$ cat config.mk
export PLATFORM = asap7
export DESIGN_NAME = conv_loop_sequencer_flat
export DESIGN_NICKNAME = d
export VERILOG_FILES = /design/src/rtl/conv_loop_sequencer_if.sv /design/src/rtl/conv_loop_sequencer.sv /design/src/flat_wrapper.sv
export SDC_FILE = /design/constraint.sdc
export NUM_CORES = 1
export LEC_CHECK = 0
export BUFFER_PORTS_ARGS = -buffer_cell BUFx2_ASAP7_75t_R
export CORE_MARGIN = 1.5
export CORE_UTILIZATION = 38
export CORNER = BC
export DETAILED_ROUTE_END_ITERATION = 10
export SLEW_MARGIN = 10
export SYNTH_ARGS = -nofsm -noshare
export SYNTH_HDL_FRONTEND = slang
export SYNTH_SLANG_ARGS = --single-unit
export TNS_END_PERCENT = 100
$ cat constraint.sdc
# times in ps, capacitances in fF
create_clock -name clk -period 210 [get_ports clk]
set_clock_uncertainty 5 [all_clocks]
set_input_delay 31.5 -clock clk [delete_from_list [all_inputs] [get_ports clk]]
set_output_delay 31.5 -clock clk [all_outputs]
set_load 2 [all_outputs]
$ cat src/rtl/conv_loop_sequencer_if.sv
// ---------------------------------------------------------------------------
// conv_loop_sequencer_if
//   Bundles the four request/done handshakes between the convolution loop
//   sequencer and the units it drives.
//
//   Signals (master = sequencer, slave = the external units):
//     ld_w_req / ld_w_co / ld_w_ci / ld_w_done      weight loader
//     ld_i_req / ld_i_row / ld_i_ci / ld_i_done     input-row loader
//     comp_req / comp_row / comp_ci / comp_first /
//     comp_last / comp_done                         compute array
//     wr_o_req / wr_o_row / wr_o_co / wr_o_done     output writer
//
//   Parameter ROW_W sets the width of every row index.
// ---------------------------------------------------------------------------
interface conv_loop_sequencer_if #(
  parameter int ROW_W = 6
);
  // Weight loader
  logic             ld_w_req;
  logic [1:0]       ld_w_co;
  logic [1:0]       ld_w_ci;
  logic             ld_w_done;

  // Input-row loader
  logic             ld_i_req;
  logic [ROW_W-1:0] ld_i_row;
  logic [1:0]       ld_i_ci;
  logic             ld_i_done;

  // Compute array
  logic             comp_req;
  logic [ROW_W-1:0] comp_row;
  logic [1:0]       comp_ci;
  logic             comp_first;
  logic             comp_last;
  logic             comp_done;

  // Output writer
  logic             wr_o_req;
  logic [ROW_W-1:0] wr_o_row;
  logic [1:0]       wr_o_co;
  logic             wr_o_done;

  modport master (
    output ld_w_req, ld_w_co, ld_w_ci,
    input  ld_w_done,
    output ld_i_req, ld_i_row, ld_i_ci,
    input  ld_i_done,
    output comp_req, comp_row, comp_ci, comp_first, comp_last,
    input  comp_done,
    output wr_o_req, wr_o_row, wr_o_co,
    input  wr_o_done
  );

  modport slave (
    input  ld_w_req, ld_w_co, ld_w_ci,
    output ld_w_done,
    input  ld_i_req, ld_i_row, ld_i_ci,
    output ld_i_done,
    input  comp_req, comp_row, comp_ci, comp_first, comp_last,
    output comp_done,
    input  wr_o_req, wr_o_row, wr_o_co,
    output wr_o_done
  );
endinterface

$ cat src/rtl/conv_loop_sequencer.sv
// ---------------------------------------------------------------------------
// conv_loop_sequencer
//   Top-level sequencer of the convolution engine. On an accepted start it
//   latches the channel-group configuration and walks the loop nest
//     co -> { weight loads for every ci,
//             row -> { (input-row load, compute) for every ci, write } }
//   issuing one handshake at a time to the external units, then pulses
//   end_conv for one cycle.
//
//   Ports:
//     clk, rst_n        clock (rising edge) and async active-low reset
//     start_conv        start request, only looked at while idle
//     cfg_ci, cfg_co    input / output channel groups minus one
//     busy              high from the first run cycle through DONE
//     end_conv          one-cycle completion pulse (DONE state)
//     bus               handshakes to the four external units (master side)
//
//   Parameters:
//     ROWS              feature rows per output channel group (>= 2)
//     ROW_W             width of the row index, clog2(ROWS)
// ---------------------------------------------------------------------------
module conv_loop_sequencer #(
  parameter int ROWS  = 64,
  parameter int ROW_W = 6
) (
  input  logic                   clk,
  input  logic                   rst_n,
  input  logic                   start_conv,
  input  logic [1:0]             cfg_ci,
  input  logic [1:0]             cfg_co,
  output logic                   busy,
  output logic                   end_conv,
  conv_loop_sequencer_if.master  bus
);

  typedef enum logic [2:0] {
    S_IDLE,
    S_LD_W,
    S_LD_I,
    S_COMP,
    S_WR,
    S_DONE
  } state_t;

  localparam logic [ROW_W-1:0] ROW_LAST = ROW_W'(ROWS - 1);

  state_t           r_state;
  logic [1:0]       r_co;
  logic [1:0]       r_ci;
  logic [ROW_W-1:0] r_row;
  logic [1:0]       r_cfg_ci;
  logic [1:0]       r_cfg_co;

  state_t           w_state_nxt;
  logic [1:0]       w_co_nxt;
  logic [1:0]       w_ci_nxt;
  logic [ROW_W-1:0] w_row_nxt;
  logic             w_latch_cfg;

  // State, loop counters and the configuration captured at start.
  always_ff @(posedge clk or negedge rst_n) begin
    if (!rst_n) begin
      r_state  <= S_IDLE;
      r_co     <= '0;
      r_ci     <= '0;
      r_row    <= '0;
      r_cfg_ci <= '0;
      r_cfg_co <= '0;
    end else begin
      r_state <= w_state_nxt;
      r_co    <= w_co_nxt;
      r_ci    <= w_ci_nxt;
      r_row   <= w_row_nxt;
      if (w_latch_cfg) begin
        r_cfg_ci <= cfg_ci;
        r_cfg_co <= cfg_co;
      end
    end
  end

  // Loop-nest walk. Each handshake state only reacts to its own done, so a
  // done arriving while another unit is being served has no effect.
  always_comb begin
    w_state_nxt = r_state;
    w_co_nxt    = r_co;
    w_ci_nxt    = r_ci;
    w_row_nxt   = r_row;
    w_latch_cfg = 1'b0;

    case (r_state)
      S_IDLE: begin
        if (start_conv) begin
          w_state_nxt = S_LD_W;
          w_co_nxt    = '0;
          w_ci_nxt    = '0;
          w_row_nxt   = '0;
          w_latch_cfg = 1'b1;
        end
      end
      S_LD_W: begin
        if (bus.ld_w_done) begin
          if (r_ci < r_cfg_ci) begin
            w_ci_nxt = r_ci + 2'd1;
          end else begin
            w_ci_nxt    = '0;
            w_row_nxt   = '0;
            w_state_nxt = S_LD_I;
          end
        end
      end
      S_LD_I: begin
        if (bus.ld_i_done) begin
          w_state_nxt = S_COMP;
        end
      end
      S_COMP: begin
        if (bus.comp_done) begin
          if (r_ci < r_cfg_ci) begin
            w_ci_nxt    = r_ci + 2'd1;
            w_state_nxt = S_LD_I;
          end else begin
            w_ci_nxt    = '0;
            w_state_nxt = S_WR;
          end
        end
      end
      S_WR: begin
        if (bus.wr_o_done) begin
          if (r_row < ROW_LAST) begin
            w_row_nxt   = r_row + 1'b1;
            w_state_nxt = S_LD_I;
          end else if (r_co < r_cfg_co) begin
            w_co_nxt    = r_co + 2'd1;
            w_row_nxt   = '0;
            w_state_nxt = S_LD_W;
          end else begin
            w_state_nxt = S_DONE;
          end
        end
      end
      S_DONE: begin
        w_state_nxt = S_IDLE;
      end
      default: begin
        w_state_nxt = S_IDLE;
      end
    endcase
  end

  // Requests decode from state alone; indices follow the counters at all
  // times. first/last are gated with the compute request so they read zero
  // whenever compute is not active (including straight out of reset).
  always_comb begin
    busy     = (r_state != S_IDLE);
    end_conv = (r_state == S_DONE);

    bus.ld_w_req = (r_state == S_LD_W);
    bus.ld_w_co  = r_co;
    bus.ld_w_ci  = r_ci;

    bus.ld_i_req = (r_state == S_LD_I);
    bus.ld_i_row = r_row;
    bus.ld_i_ci  = r_ci;

    bus.comp_req   = (r_state == S_COMP);
    bus.comp_row   = r_row;
    bus.comp_ci    = r_ci;
    bus.comp_first = (r_state == S_COMP) && (r_ci == 2'd0);
    bus.comp_last  = (r_state == S_COMP) && (r_ci == r_cfg_ci);

    bus.wr_o_req = (r_state == S_WR);
    bus.wr_o_row = r_row;
    bus.wr_o_co  = r_co;
  end

endmodule

$ cat src/flat_wrapper.sv
// flat-port wrapper written by rule: the top's interface ports become plain ports
module conv_loop_sequencer_flat 
#(
  parameter int ROWS  = 64,
  parameter int ROW_W = 6
)
  (clk, rst_n, start_conv, cfg_ci, cfg_co, busy, end_conv, bus_ld_w_req, bus_ld_w_co, bus_ld_w_ci, bus_ld_w_done, bus_ld_i_req, bus_ld_i_row, bus_ld_i_ci, bus_ld_i_done, bus_comp_req, bus_comp_row, bus_comp_ci, bus_comp_first, bus_comp_last, bus_comp_done, bus_wr_o_req, bus_wr_o_row, bus_wr_o_co, bus_wr_o_done);
  conv_loop_sequencer_if #(.ROW_W(ROW_W)) bus_i ();
  input  logic clk;
  input  logic rst_n;
  input  logic start_conv;
  input  logic [1:0] cfg_ci;
  input  logic [1:0] cfg_co;
  output logic busy;
  output logic end_conv;
  output wire logic [$bits(bus_i.ld_w_req)-1:0] bus_ld_w_req;
  output wire logic [$bits(bus_i.ld_w_co)-1:0] bus_ld_w_co;
  output wire logic [$bits(bus_i.ld_w_ci)-1:0] bus_ld_w_ci;
  input wire logic [$bits(bus_i.ld_w_done)-1:0] bus_ld_w_done;
  output wire logic [$bits(bus_i.ld_i_req)-1:0] bus_ld_i_req;
  output wire logic [$bits(bus_i.ld_i_row)-1:0] bus_ld_i_row;
  output wire logic [$bits(bus_i.ld_i_ci)-1:0] bus_ld_i_ci;
  input wire logic [$bits(bus_i.ld_i_done)-1:0] bus_ld_i_done;
  output wire logic [$bits(bus_i.comp_req)-1:0] bus_comp_req;
  output wire logic [$bits(bus_i.comp_row)-1:0] bus_comp_row;
  output wire logic [$bits(bus_i.comp_ci)-1:0] bus_comp_ci;
  output wire logic [$bits(bus_i.comp_first)-1:0] bus_comp_first;
  output wire logic [$bits(bus_i.comp_last)-1:0] bus_comp_last;
  input wire logic [$bits(bus_i.comp_done)-1:0] bus_comp_done;
  output wire logic [$bits(bus_i.wr_o_req)-1:0] bus_wr_o_req;
  output wire logic [$bits(bus_i.wr_o_row)-1:0] bus_wr_o_row;
  output wire logic [$bits(bus_i.wr_o_co)-1:0] bus_wr_o_co;
  input wire logic [$bits(bus_i.wr_o_done)-1:0] bus_wr_o_done;
  assign bus_ld_w_req = bus_i.ld_w_req;
  assign bus_ld_w_co = bus_i.ld_w_co;
  assign bus_ld_w_ci = bus_i.ld_w_ci;
  assign bus_i.ld_w_done = bus_ld_w_done;
  assign bus_ld_i_req = bus_i.ld_i_req;
  assign bus_ld_i_row = bus_i.ld_i_row;
  assign bus_ld_i_ci = bus_i.ld_i_ci;
  assign bus_i.ld_i_done = bus_ld_i_done;
  assign bus_comp_req = bus_i.comp_req;
  assign bus_comp_row = bus_i.comp_row;
  assign bus_comp_ci = bus_i.comp_ci;
  assign bus_comp_first = bus_i.comp_first;
  assign bus_comp_last = bus_i.comp_last;
  assign bus_i.comp_done = bus_comp_done;
  assign bus_wr_o_req = bus_i.wr_o_req;
  assign bus_wr_o_row = bus_i.wr_o_row;
  assign bus_wr_o_co = bus_i.wr_o_co;
  assign bus_i.wr_o_done = bus_wr_o_done;
  conv_loop_sequencer #(.ROWS(ROWS), .ROW_W(ROW_W)) u_core (.clk(clk), .rst_n(rst_n), .start_conv(start_conv), .cfg_ci(cfg_ci), .cfg_co(cfg_co), .busy(busy), .end_conv(end_conv), .bus(bus_i));
endmodule
== After elaboration in Yosys (flattened, before gate mapping) ==
Index checks and enable logic that the tools add are counted.
Storage, ports and cells
  register bits: 17
  bits of input ports: 11
  output and inout port bits: 36
  logic and storage cells: 67
Operators by class
  $add $sub $neg: 3
  $lt $le $gt $ge: 3
  equality and inequality tests: 15
  muxes and demuxes: 28
  reduce and logical (&&, ||, !) cells: 12
Operators with widths (number)
  6-bit two-way mux: 6
  3-bit two-way mux: 9
  6-bit case mux with 3 select lines: 1
  3-bit case mux with 5 select lines: 1
  2-bit two-way mux: 7
  6-bit AND reduction: 2
  2-bit by 1-bit != test with 1-bit output (second input constant): 5
  3-bit nonzero test: 3
  6-bit by 1-bit adder with 6-bit output (second input constant): 1
  3-bit by 2-bit equality test with 1-bit output (second input constant): 2
  3-bit equality test (second input constant): 2
  6-bit < comparator (second input constant): 1
  2-bit != test (second input constant): 3
  2-bit case mux with 3 select lines: 1
  5-bit AND reduction: 1
  2-bit by 1-bit adder with 2-bit output (second input constant): 2
  2-bit < comparator: 2
  2-bit case mux with 2 select lines: 1
  4-bit AND reduction: 1
  3-bit by 1-bit equality test with 1-bit output (second input constant): 1
  3-bit logical NOT: 1
  3-bit by 1-bit != test with 1-bit output (second input constant): 1
  2-bit equality test: 1
  1-bit logical AND: 2
  other kinds (3): 4

== Logic depth before layout (Yosys ltp) ==
Gate-level depths: netlist of the first run.
  depth after elaboration: 5
  gate-level depth with buffers: 7
  gate-level depth less buffers: 6

== Worst setup path before layout of the first run ==
Ideal clock, no wire load.
  path type: register to register
  start point: register u_core.r_ci[1] (netlist: u_core.bus.comp_ci[1])
  end point: register u_core.r_row[3] (netlist: u_core.bus.comp_row[3])
  library setup time: 14.7 ps
  arrival time: 170.6 ps
  required time: 190.3 ps
  slack: 19.7 ps
  stages on the path, launching flop included: 6
  buffers on the path: 0
  clock period less this slack: 190.3 ps
  path through: DFFASRHQNx1 INVx2 OA31x2 OA31x2 AND5x2 AO22x2
Between the ends
  cells in the longest elaborated chain, start to end: 3
RTL lines
  from (decl): RTL line conv_loop_sequencer.sv:49  | logic [1:0] r_ci;
  from (signal assigned): RTL line conv_loop_sequencer.sv:72  | r_ci <= w_ci_nxt;
  2-bit < comparator: RTL line conv_loop_sequencer.sv:102  | if (r_ci < r_cfg_ci) begin
  2-bit != test (no line)
  6-bit AND reduction (no line)
  to (signal assigned): RTL line conv_loop_sequencer.sv:73  | r_row <= w_row_nxt;
  to (decl): RTL line conv_loop_sequencer.sv:50  | logic [ROW_W-1:0] r_row;
Every way passes these cells.
A chain may end at the register's enable or synchronous reset.

== Final worst setup path of the first run ==
  start point: register u_core.r_state[0]
  end point: register u_core.r_row[2] (netlist: u_core.bus.comp_row[2])
Between the ends
  cells in the longest elaborated chain, start to end: 3
  elaborated cells between the ends (all ways): 11
  classes of those cells: 7 x eq/ne; 1 x mux; 3 x reduce/logical
RTL lines
  from (decl): RTL line conv_loop_sequencer.sv:47  | state_t r_state;
  from (signal assigned): RTL line conv_loop_sequencer.sv:70  | r_state <= w_state_nxt;
  3-bit equality test, or another cell as far along: RTL line conv_loop_sequencer.sv:90  | case (r_state)
  3-bit by 1-bit != test with 1-bit output (no line), or another cell as far along
  6-bit AND reduction (no line)
Several ways; a longest one is shown, not always the timed one.

==> results of run 1 <==
kinds of logic (layout without fill, tap and decap cells):
group	count (synthesis)	after routing	share of synthesized area (%)
compound gates	48	48	29.51
simple gates	55	55	25.12
xor+xnor	2	2	1.485
other cells	1	17	0.2026
flops	17	17	29.84
buf+inv	45	86	13.84
worst max-delay path: cells and delay by family, from the launching register on:
kind                   cells  cell delay, ps
and+or+nand+nor            2              47
AOI/OAI and AO/OA          3              62
DFF                        1              48
buffers and inverters      2              30
area by class of cell:
type	count	area (sq um)	share of cell area [%]
clock buffers	4	0.2916	1.076
inverters	19	0.9331	3.443
multi-input cells	105	12.23	45.13
flip-flops and latches	17	6.444	23.78
well taps	54	1.575	5.810
tie cells	17	0.7436	2.743
repair buffers	63	4.884	18.02
placed cells by master (no fill, tap or decap):
| cell type | count |
|---|---|
| BUFx2 | 51 |
| DFFASRHQNx1 | 17 |
| TIEHIx1 | 17 |
| BUFx3 | 15 |
| INVx1 | 13 |
| AO21x1 | 13 |
| AND3x1 | 11 |
| OA21x2 | 8 |
| NOR2x1 | 8 |
| OR4x1 | 8 |
| OR3x1 | 6 |
| AND2x2 | 6 |
| INVx2 | 5 |
| AO22x2 | 5 |
| NAND2x1 | 4 |
| AOI21x1 | 4 |
| OAI21x1 | 4 |
| OA31x2 | 3 |
| AO211x2 | 3 |
| AO31x2 | 3 |
| AND2x4 | 2 |
| XNOR2x2 | 2 |
| AO22x1 | 2 |
| OR5x1 | 2 |
| OR3x2 | 2 |
| OR2x2 | 2 |
| INVx3 | 1 |
| AND3x4 | 1 |
| OAI22x1 | 1 |
| NAND2x2 | 1 |
| AND5x2 | 1 |
| AOI211x1 | 1 |
| OA211x2 | 1 |
| AND5x1 | 1 |
| BUFx6f | 1 |
power by group:
part	internal, mW	switching, mW	total [mW]
sequential	0.163	0.0533	0.216
clock	0.0255	0.0394	0.0649
combinational	0.380	0.385	0.765
what timing repair did:
| item | in CTS | in global routing |
|---|---|---|
| hold endpoints to repair | 17 | 0 |
| setup endpoints to repair | 2 | 3 |
| setup buffers | 5 | 2 |
| hold buffers | 1 | 0 |
| gates resized for setup | 1 | 1 |
| pin swaps | 0 | 0 |
layer usage:
metal | up-vias | part of all wire [%] | GRT usage [%]
M1 | 669 | - | -
M2 | 934 | 37 | 11.68
M3 | 118 | 49 | 10.31
M4 | 37 | 8.9 | 1.742
M5 | 0 | 5.4 | 1.989
M6 | 0 | 0 | 0
M7 | - | 0 | 0
sequential cells by signal, summed over array words and instances, names as in the netlist:
signal and cells:
u_core.r_cfg_co 2, u_core.bus.comp_row 6, u_core.r_state 3, u_core.bus.comp_ci 2
u_core.bus.ld_w_co 2, u_core.r_cfg_ci 2
metrics by stage:
| step | worst slack (ps) | utilization, % | power, mW | cell area, sq um |
|---|---|---|---|---|
| after global placement | 13.25 | 47.54 | 0.9454 | 26.01 |
| after detailed placement | 11.75 | 47.54 | 0.9454 | 26.01 |
| after global routing | 0.2670 | 49.53 | 1.090 | 27.10 |
| final | 5.326 | 49.53 | 1.046 | 27.10 |
| after floorplan | 19.70 | - | 0.8285 | 22.29 |
| after CTS | 1.409 | 49.03 | 1.039 | 26.83 |
worst max-delay path by stage:
| stage | start | slack (ps) | to |
|---|---|---|---|
| after floorplan | u_core.bus.comp_ci[1]$_DFFE_PN0P_ | 20 | u_core.bus.comp_row[3]$_DFFE_PN0P_ |
| final | u_core.r_state[0]$_DFFE_PN0P_ | 5 | u_core.bus.comp_row[2]$_DFFE_PN0P_ |
| after detailed placement | u_core.r_state[1]$_DFFE_PN0P_ | 12 | u_core.bus.comp_row[2]$_DFFE_PN0P_ |
| after global routing | u_core.r_state[0]$_DFFE_PN0P_ | 0.3 | bus_comp_first |
| after global placement | u_core.r_state[1]$_DFFE_PN0P_ | 13 | u_core.bus.comp_row[2]$_DFFE_PN0P_ |
| after CTS | u_core.r_state[0]$_DFFE_PN0P_ | 1 | bus_comp_last |
==> impl_results.md, run 1 <==
* Status: finished clean
* Worst vdd ir at ~6400 uV
* Post-synthesis sequential area ratio at between 20% and 30%
* # rows at 27
* First-pass DRT Iterations at 2
* Total Wirelength at between 400 and 500 um
* First-pass GRT wire length at about 760 um
* Share of cells above drive strength 1 at around half
* Placed cell count at about 270
* Clock latency on the worst-skew pair at between 30 and 40 ps
* Root Driver: BUFx2
* Area grow syn2layout at 25.52%
* M3 routed WL at ~230 um
* Min cycle time layout at between 200 and 250 ps
* DR WL M4 at between 40 and 50 um
* HP Start: cfg_co[1]
* CTS Buffer Depth at 2
* Mapped Cells at 168
* Cts bufs inserted at 3
* Relative slew margins at around 80%
* Max Slew Vio Count at 0
* Top-area cell type share of the netlist area at between 20% and 30%
* Hold Fails Final Rpt at 0
* Final HPWL DP at 376.6 um
* CP dominant cell by count: BUFx3
* Global route overflow at 0
* Antenna Nets Post-Route at 0
* Most instantiated library cell after synthesis: BUFx2
* Worst hold path endpoint: u_core.r_cfg_co[1]$_DFFE_PN0P_
* Setup crit end kind: register
* Worst Path Arrival at around 220 ps
* Io pins at 47
* Port Buf Inserts at 46
* Reg2reg end: u_core.bus.comp_row[2]$_DFFE_PN0P_
* DIE HEIGHT at 10.54 um
* Drt drc at 0
* Fillers at about 310
* Yosys warns at 1
* Clock-pin transition on the worst setup and hold timing paths at approximately 22 ps
* Die W at between 10 and 15 um
* Hold WS at approximately 3.4 ps
* Min-delay worst type: input pin to register
* R2r setup slk at 5 ps
* # setup viols final at 0
* Yosys cell types at 35
* Routability Congestion at 0.5085
* Largest cells by area after synthesis: DFFASRHQNx1 (30%), BUFx2 (7.1%), AO21x1 (5.3%)
* Worst-Margin Slew at just over 60 ps
* Avg Cell Area, Syn at 0.1285 sq um
* Drt wl/cell at 1.724 um
* Syn Std Cell Area at 21.59 sq um
* Die ar. at roughly 110 sq um
* CP max FO at 6
* Most common library cells after synthesis: BUFx2 (21), DFFASRHQNx1 (17), AO21x1 (13), INVx1 (13), AND3x1 (12)
* Cell accounting for the most synthesized area: DFFASRHQNx1
* Clk sink count at 17
* Routed length on M2 at around 180 um
* Number of global-route vias before repair at approximately 1.6k
* CP cell instances: BUFx3, BUFx3, NAND2x2, AO211x2, OA31x2, AND5x2, AO22x2
* Final period util at a little over nine tenths
* Initial core utilization at about 40%
* TNS Setup at 0 ps
* Core Area at 54.72 sq um
* Asr flop ratio synth at 100.0%
* Reg2Reg Depth at 7
* Largest net degree at the start of global routing at 18
* Setup crit start kind: register
* Drt via density at 6.301
* Max incr delay on CP at around 48 ps
* Reg-to-Reg Start: u_core.r_state[0]$_DFFE_PN0P_
* CTS tree: built
* Critical Path Slowest Stage Cell: DFFASRHQNx1
* ANT cells at 0
* Main flop type after synthesis: DFFASRHQNx1
* WHS Path Cells at 2
* Vias at 1,758
* RSZ-0062 raised after global routing: no
* Initial DRC Count at 31
* Power density cells at 38,600 nW/um^2
* FF+latch count, synth at 17
* Kind of critical path: register to register
* Final Instance Count excl. Fillers at 279
* WP data required at 228 ps
* H-Tree Depth at 1
* Leakage at 14.48 nW
* Gr usage total at 5.292%
* Fmax at 4886 MHz
* Max cap viols at 0
* Layout net count at 237
(Power assumes the default switching activity.)
==> run 2: changes to the inputs <==
--- a/config.mk
+++ b/config.mk
@@ -7,7 +7,7 @@
 export LEC_CHECK = 0
 export BUFFER_PORTS_ARGS = -buffer_cell BUFx2_ASAP7_75t_R
 export CORE_MARGIN = 1.5
-export CORE_UTILIZATION = 38
+export CORE_UTILIZATION = 25
 export CORNER = BC
 export DETAILED_ROUTE_END_ITERATION = 10
 export SLEW_MARGIN = 10
==> impl_results.md, run 2 (synthesis results as in run 1) <==
* Global route overflow at 0 (unchanged)
* Max cap viols at 0 (unchanged)
* CTS tree: built
* Clock-pin transition on the worst setup and hold timing paths at 23 ps (about the same)
* CTS Buffer Depth at 2 (unchanged)
* Min-delay worst type: input pin to register
* ANT cells at 0 (unchanged)
* Status: finished clean
* Initial DRC Count at 22 (-29%)
* First-pass DRT Iterations at 4 (+2)
* Root Driver: BUFx2
* Min cycle time layout at 203.4 ps (-1.228 ps)
* WP data required at 174 ps (-54 ps)
* Total Wirelength at 500 um (+4.0%)
* Fillers at 433 (+41%)
* # setup viols final at 0 (unchanged)
* Clk sink count at 17 (unchanged)
* Die ar. at 151.1 sq um (+36%)
* Worst Path Arrival at 167 ps (-55 ps)
* First-pass GRT wire length at 771 um (+1.4%)
* Max Slew Vio Count at 0 (unchanged)
* Total chip power at 1.045 mW (about the same)
* Placement Cell Area at 26.36 sq um (+1.3%)
* Vias at 1,735 (-1.3%)
* Pre-CTS setup slack at 12.89 ps (+1.140 ps)
* Hold Fails Final Rpt at 0 (unchanged)
* Final Instance Count excl. Fillers at 290 (+3.9%)
* Commonest non-fill, non-tap cell in the layout: BUFx2
* Setup crit start kind: register
* Area grow syn2layout at 26.47%
* Hold WS at 3.196 ps (-0.2165 ps)
* Sequential cell area at 6.444 sq um (unchanged)
* Cts bufs inserted at 3 (unchanged)
* Placed cell count at 279 (+4.5%)
* Gr usage total at 3.930% (-1.4 points)
* Largest net degree at the start of global routing at 18 (unchanged)
* TNS Setup at 0 ps (unchanged)
* Commonest non-fill, non-tap cells in the layout: BUFx2 (51), DFFASRHQNx1 (17), TIEHIx1 (17)
* Routability Congestion at 0.5092 (+0.14%)
* Fin area at 27.31 sq um (+0.75%)
* Multi-input combinational cell area at 12.23 sq um (unchanged)
* RSZ-0062 raised after global routing: no
* Number of flip-flops in the largest register at 6 (unchanged)
* Power density cells at 38,280 nW/um^2 (-0.82%)
* Share of cells above drive strength 1 at 50.00% (-0.22 points)
* Antenna Nets Post-Route at 0 (unchanged)
* Port Buf Inserts at 46 (unchanged)
* Worst vdd ir at 5522 uV (-13%)
* H-Tree Depth at 1 (unchanged)
* Layout net count at 236 (-0.42%)
* Die W at 12.29 um (+17%)
* Drt drc at 0 (unchanged)
* Clock latency on the worst-skew pair at 33 ps (about the same)
* Final HPWL DP at 396.2 um (+5.2%)
* # rows at 33 (+22%)
* Utilization after layout at 33.19% (-16 points)
* Kind of critical path: register to output pin
* CP max FO at 6 (unchanged)
* Io pins at 47 (unchanged)
* Drt wl/cell at 1.724 um (about the same)
* Leakage at 14.29 nW (-1.3%)
* Relative slew margins at 81.48% (+0.82 points)
* Final period util at 96.88% (-0.58 points)
* Initial core utilization at 26.24% (-13 points)
* Core Area at 82.27 sq um (+50%)
* Number of global-route vias before repair at 1,679 (+3.4%)
* DIE HEIGHT at 12.29 um (+17%)
* Drt via density at 5.983 (-5.1%)
* Setup crit end kind: output pin
* Worst setup margin at 6.554 ps (+1.228 ps)
* Fmax at 4915 MHz (+0.60%)
* Worst-Margin Slew at 59.28 ps (-2.627 ps)
[run 2: routing by layer]
metal | vias to the layer above | wire (um) | GRT usage, %
M7 | - | 0 | 0
M6 | 0 | 0 | 0
M5 | 0 | 27 | 1.471
M4 | 32 | 41 | 1.481
M3 | 105 | 237 | 7.795
M2 | 931 | 193 | 8.367
M1 | 667 | - | -
[run 2: final cells by class]
| class | count | area share (%) |
|---|---|---|
| well taps | 66 | 7.048 |
| repair buffers | 62 | 17.35 |
| inverters | 19 | 3.417 |
| multi-input cells | 105 | 44.79 |
| flip-flops and latches | 17 | 23.60 |
| clock buffers | 4 | 1.068 |
| tie cells | 17 | 2.723 |
[run 2: timing repair]
action	CTS	global route
gates resized for setup	1	1
setup buffers	5	2
gates cloned	0	0
hold endpoints to repair	17	0
setup endpoints to repair	2	4
pin swaps	0	2
hold buffers	1	0
[run 2: final timing paths]
| path | cells after the start | slack, ps | endpoint | startpoint |
|---|---|---|---|---|
| worst max-delay path | 5 | 7 | bus_comp_first | u_core.r_state[1]$_DFFE_PN0P_ |
| worst min-delay path | 2 | 3 | u_core.r_cfg_ci[1]$_DFFE_PN0P_ | cfg_ci[1] |
| worst max register to register | 6 | 10 | u_core.bus.comp_row[5]$_DFFE_PN0P_ | u_core.r_state[1]$_DFFE_PN0P_ |
| worst min register to register | 2 | 49 | u_core.bus.ld_w_co[1]$_DFFE_PN0P_ | u_core.bus.ld_w_co[1]$_DFFE_PN0P_ |
| max in group asynchronous | 2 | 178 | u_core.r_state[2]$_DFFE_PN0P_ | rst_n |
| min in group asynchronous | 2 | 9 | u_core.bus.comp_row[4]$_DFFE_PN0P_ | rst_n |
[run 2: report_power, final]
| part | internal [mW] | total, mW | switching, mW | leakage (nW) |
|---|---|---|---|---|
| clock | 0.0255 | 0.0654 | 0.0399 | 0.174 |
| combinational | 0.375 | 0.764 | 0.388 | 12.3 |
| sequential | 0.163 | 0.216 | 0.0532 | 1.84 |
| total | 0.564 | 1.05 | 0.481 | 14.3 |
[run 2: critical path, stage by stage, from the launching register on]
cell,delay (ps)
DFFASRHQNx1,51
INVx2,9
BUFx3,17
AND3x4,22
AND3x1,18
BUFx2,15
==> run 3: changes to the inputs <==
--- a/config.mk
+++ b/config.mk
@@ -10,6 +10,7 @@
 export CORE_UTILIZATION = 25
 export CORNER = BC
 export DETAILED_ROUTE_END_ITERATION = 10
+export MAX_ROUTING_LAYER = M5
 export SLEW_MARGIN = 10
 export SYNTH_ARGS = -nofsm -noshare
 export SYNTH_HDL_FRONTEND = slang
==> impl_results.md, run 3 (synthesis results as in run 1) <==
* H-Tree Depth at 1 (unchanged)
* Worst vdd ir at 5521 uV (about the same)
* Setup crit start kind: register
* Commonest non-fill, non-tap cells in the layout: BUFx2 (51), BUFx3 (18), DFFASRHQNx1 (17), TIEHIx1 (17)
* Commonest non-fill, non-tap cell in the layout: BUFx2
* Drt wl/cell at 1.690 um (-2.0%)
* Setup crit end kind: output pin
* Die ar. at 151.1 sq um (unchanged)
* Worst-Margin Slew at 57.68 ps (-1.595 ps)
* Max cap viols at 0 (unchanged)
* Vias at 1,749 (+0.81%)
* Cts bufs inserted at 3 (unchanged)
* Number of global-route vias before repair at 1,676 (-0.18%)
* Leakage at 14.70 nW (+2.9%)
* DIE HEIGHT at 12.29 um (unchanged)
* Hold Fails Final Rpt at 0 (unchanged)
* Drt drc at 0 (unchanged)
* Relative slew margins at 81.97% (+0.50 points)
* Max incr delay on CP at 49 ps (-3 ps)
* Fillers at 429 (-0.92%)
* Area grow syn2layout at 28.36%
* TNS Setup at 0 ps (unchanged)
* CP delay by family, top: buffers and inverters
* CP cell instances: BUFx3, BUFx3, AND2x4, AND2x4, BUFx2
* Share of cells above drive strength 1 at 50.88% (+0.88 points)
* Fmax at 4932 MHz (+0.35%)
* First-pass GRT wire length at 783 um (+1.6%)
* Core Area at 82.27 sq um (unchanged)
* Final HPWL DP at 392.9 um (-0.83%)
* Worst Path Buf+Inv at 3 (unchanged)
* ANT cells at 0 (unchanged)
* Routability Congestion at 0.5496 (+7.9%)
* CTS tree: built
* RSZ-0062 raised after global routing: no
* Worst Path Arrival at 166 ps (about the same)
* Global route overflow at 0 (unchanged)
* Drt via density at 5.949 (-0.56%)
* Hold WS at 2.939 ps (-0.2569 ps)
* Root Driver: BUFx2
* Min cycle time layout at 202.7 ps (-0.7008 ps)
* Power density cells at 38,440 nW/um^2 (+0.41%)
* Total Wirelength at 497 um (-0.60%)
* Clock-pin transition on the worst setup and hold timing paths at 23 ps (about the same)
* Antenna Nets Post-Route at 0 (unchanged)
* Die W at 12.29 um (unchanged)
* CTS Buffer Depth at 2 (unchanged)
* Layout net count at 240 (+1.7%)
* Status: finished clean
* CP max FO at 5 (-1)
* First-pass DRT Iterations at 2 (-2)
* Initial DRC Count at 34 (+55%)
* Clk sink count at 17 (unchanged)
* Number of flip-flops in the largest register at 6 (unchanged)
* Clock latency on the worst-skew pair at 33 ps (about the same)
* # setup viols final at 0 (unchanged)
* WP data required at 174 ps (about the same)
* Port Buf Inserts at 46 (unchanged)
* Min-delay worst type: input pin to register
* Io pins at 47 (unchanged)
* Gr usage total at 5.129% (+1.2 points)
* Kind of critical path: register to output pin
* Final period util at 96.55% (-0.33 points)
* Initial core utilization at 26.24% (unchanged)
* Largest net degree at the start of global routing at 18 (unchanged)
* Max Slew Vio Count at 0 (unchanged)
* # rows at 33 (unchanged)
* Critical Path Slowest Stage Cell: DFFASRHQNx1
## run 3: changes by cell type in the layout (fill, tap and decap cells not counted)
cell,delta
BUFx3,+3
BUFx6f,+1
## run 3: final cells by class
type	count	area (sq um)	share of cell area [%]
multi-input cells	105	12.23	44.13
flip-flops and latches	17	6.444	23.25
repair buffers	66	5.147	18.57
clock buffers	4	0.2916	1.052
inverters	19	0.9331	3.367
tie cells	17	0.7436	2.683
well taps	66	1.925	6.944
## run 3: report_power, final
part	leakage [nW]	switching (mW)	internal [mW]
sequential	1.84	0.0502	0.163
clock	0.174	0.0394	0.0255
combinational	12.7	0.394	0.393
total	14.7	0.484	0.581
## run 3: per-layer routing
| metal | wire (um) | track usage (%) | vias to the layer above |
|---|---|---|---|
| M7 | 0 | - | - |
| M6 | 0 | - | 0 |
| M5 | 33 | 1.661 | 0 |
| M4 | 30 | 1.164 | 30 |
| M3 | 229 | 7.391 | 101 |
| M2 | 203 | 9.022 | 943 |
| M1 | - | - | 675 |
## run 3: worst paths after layout
check | from | end | slack [ps] | cells past startpoint
max reg2reg | u_core.bus.comp_row[1]$_DFFE_PN0P_ | u_core.bus.comp_row[5]$_DFFE_PN0P_ | 11 | 5
min reg2reg | u_core.bus.ld_w_co[1]$_DFFE_PN0P_ | u_core.bus.ld_w_co[1]$_DFFE_PN0P_ | 50 | 2
min | cfg_ci[1] | u_core.r_cfg_ci[1]$_DFFE_PN0P_ | 3 | 2
max in group asynchronous | rst_n | u_core.r_state[1]$_DFFE_PN0P_ | 178 | 2
min in group asynchronous | rst_n | u_core.bus.ld_w_co[1]$_DFFE_PN0P_ | 9 | 2
max | u_core.r_state[1]$_DFFE_PN0P_ | bus_wr_o_req | 7 | 5
## run 3: what timing repair did
action	CTS	global route
endpoints found under the hold margin	17	0
setup buffers	7	3
gates resized for setup	1	1
pin swaps	0	1
hold buffers	1	0
setup endpoints to repair	2	3
## run 3: stage by stage
stage	instances	utilization, %	worst slack [ps]	instance area, sq um	power [mW]
finish	294	33.69	7.255	27.72	1.065
global route	294	33.69	1.226	27.72	1.110
CTS	291	33.24	3.273	27.35	1.052
detailed placement	279	32.04	11.96	26.36	0.9500
global placement	279	32.04	14.94	26.36	0.9468
floorplan	184	-	19.70	22.29	0.8285
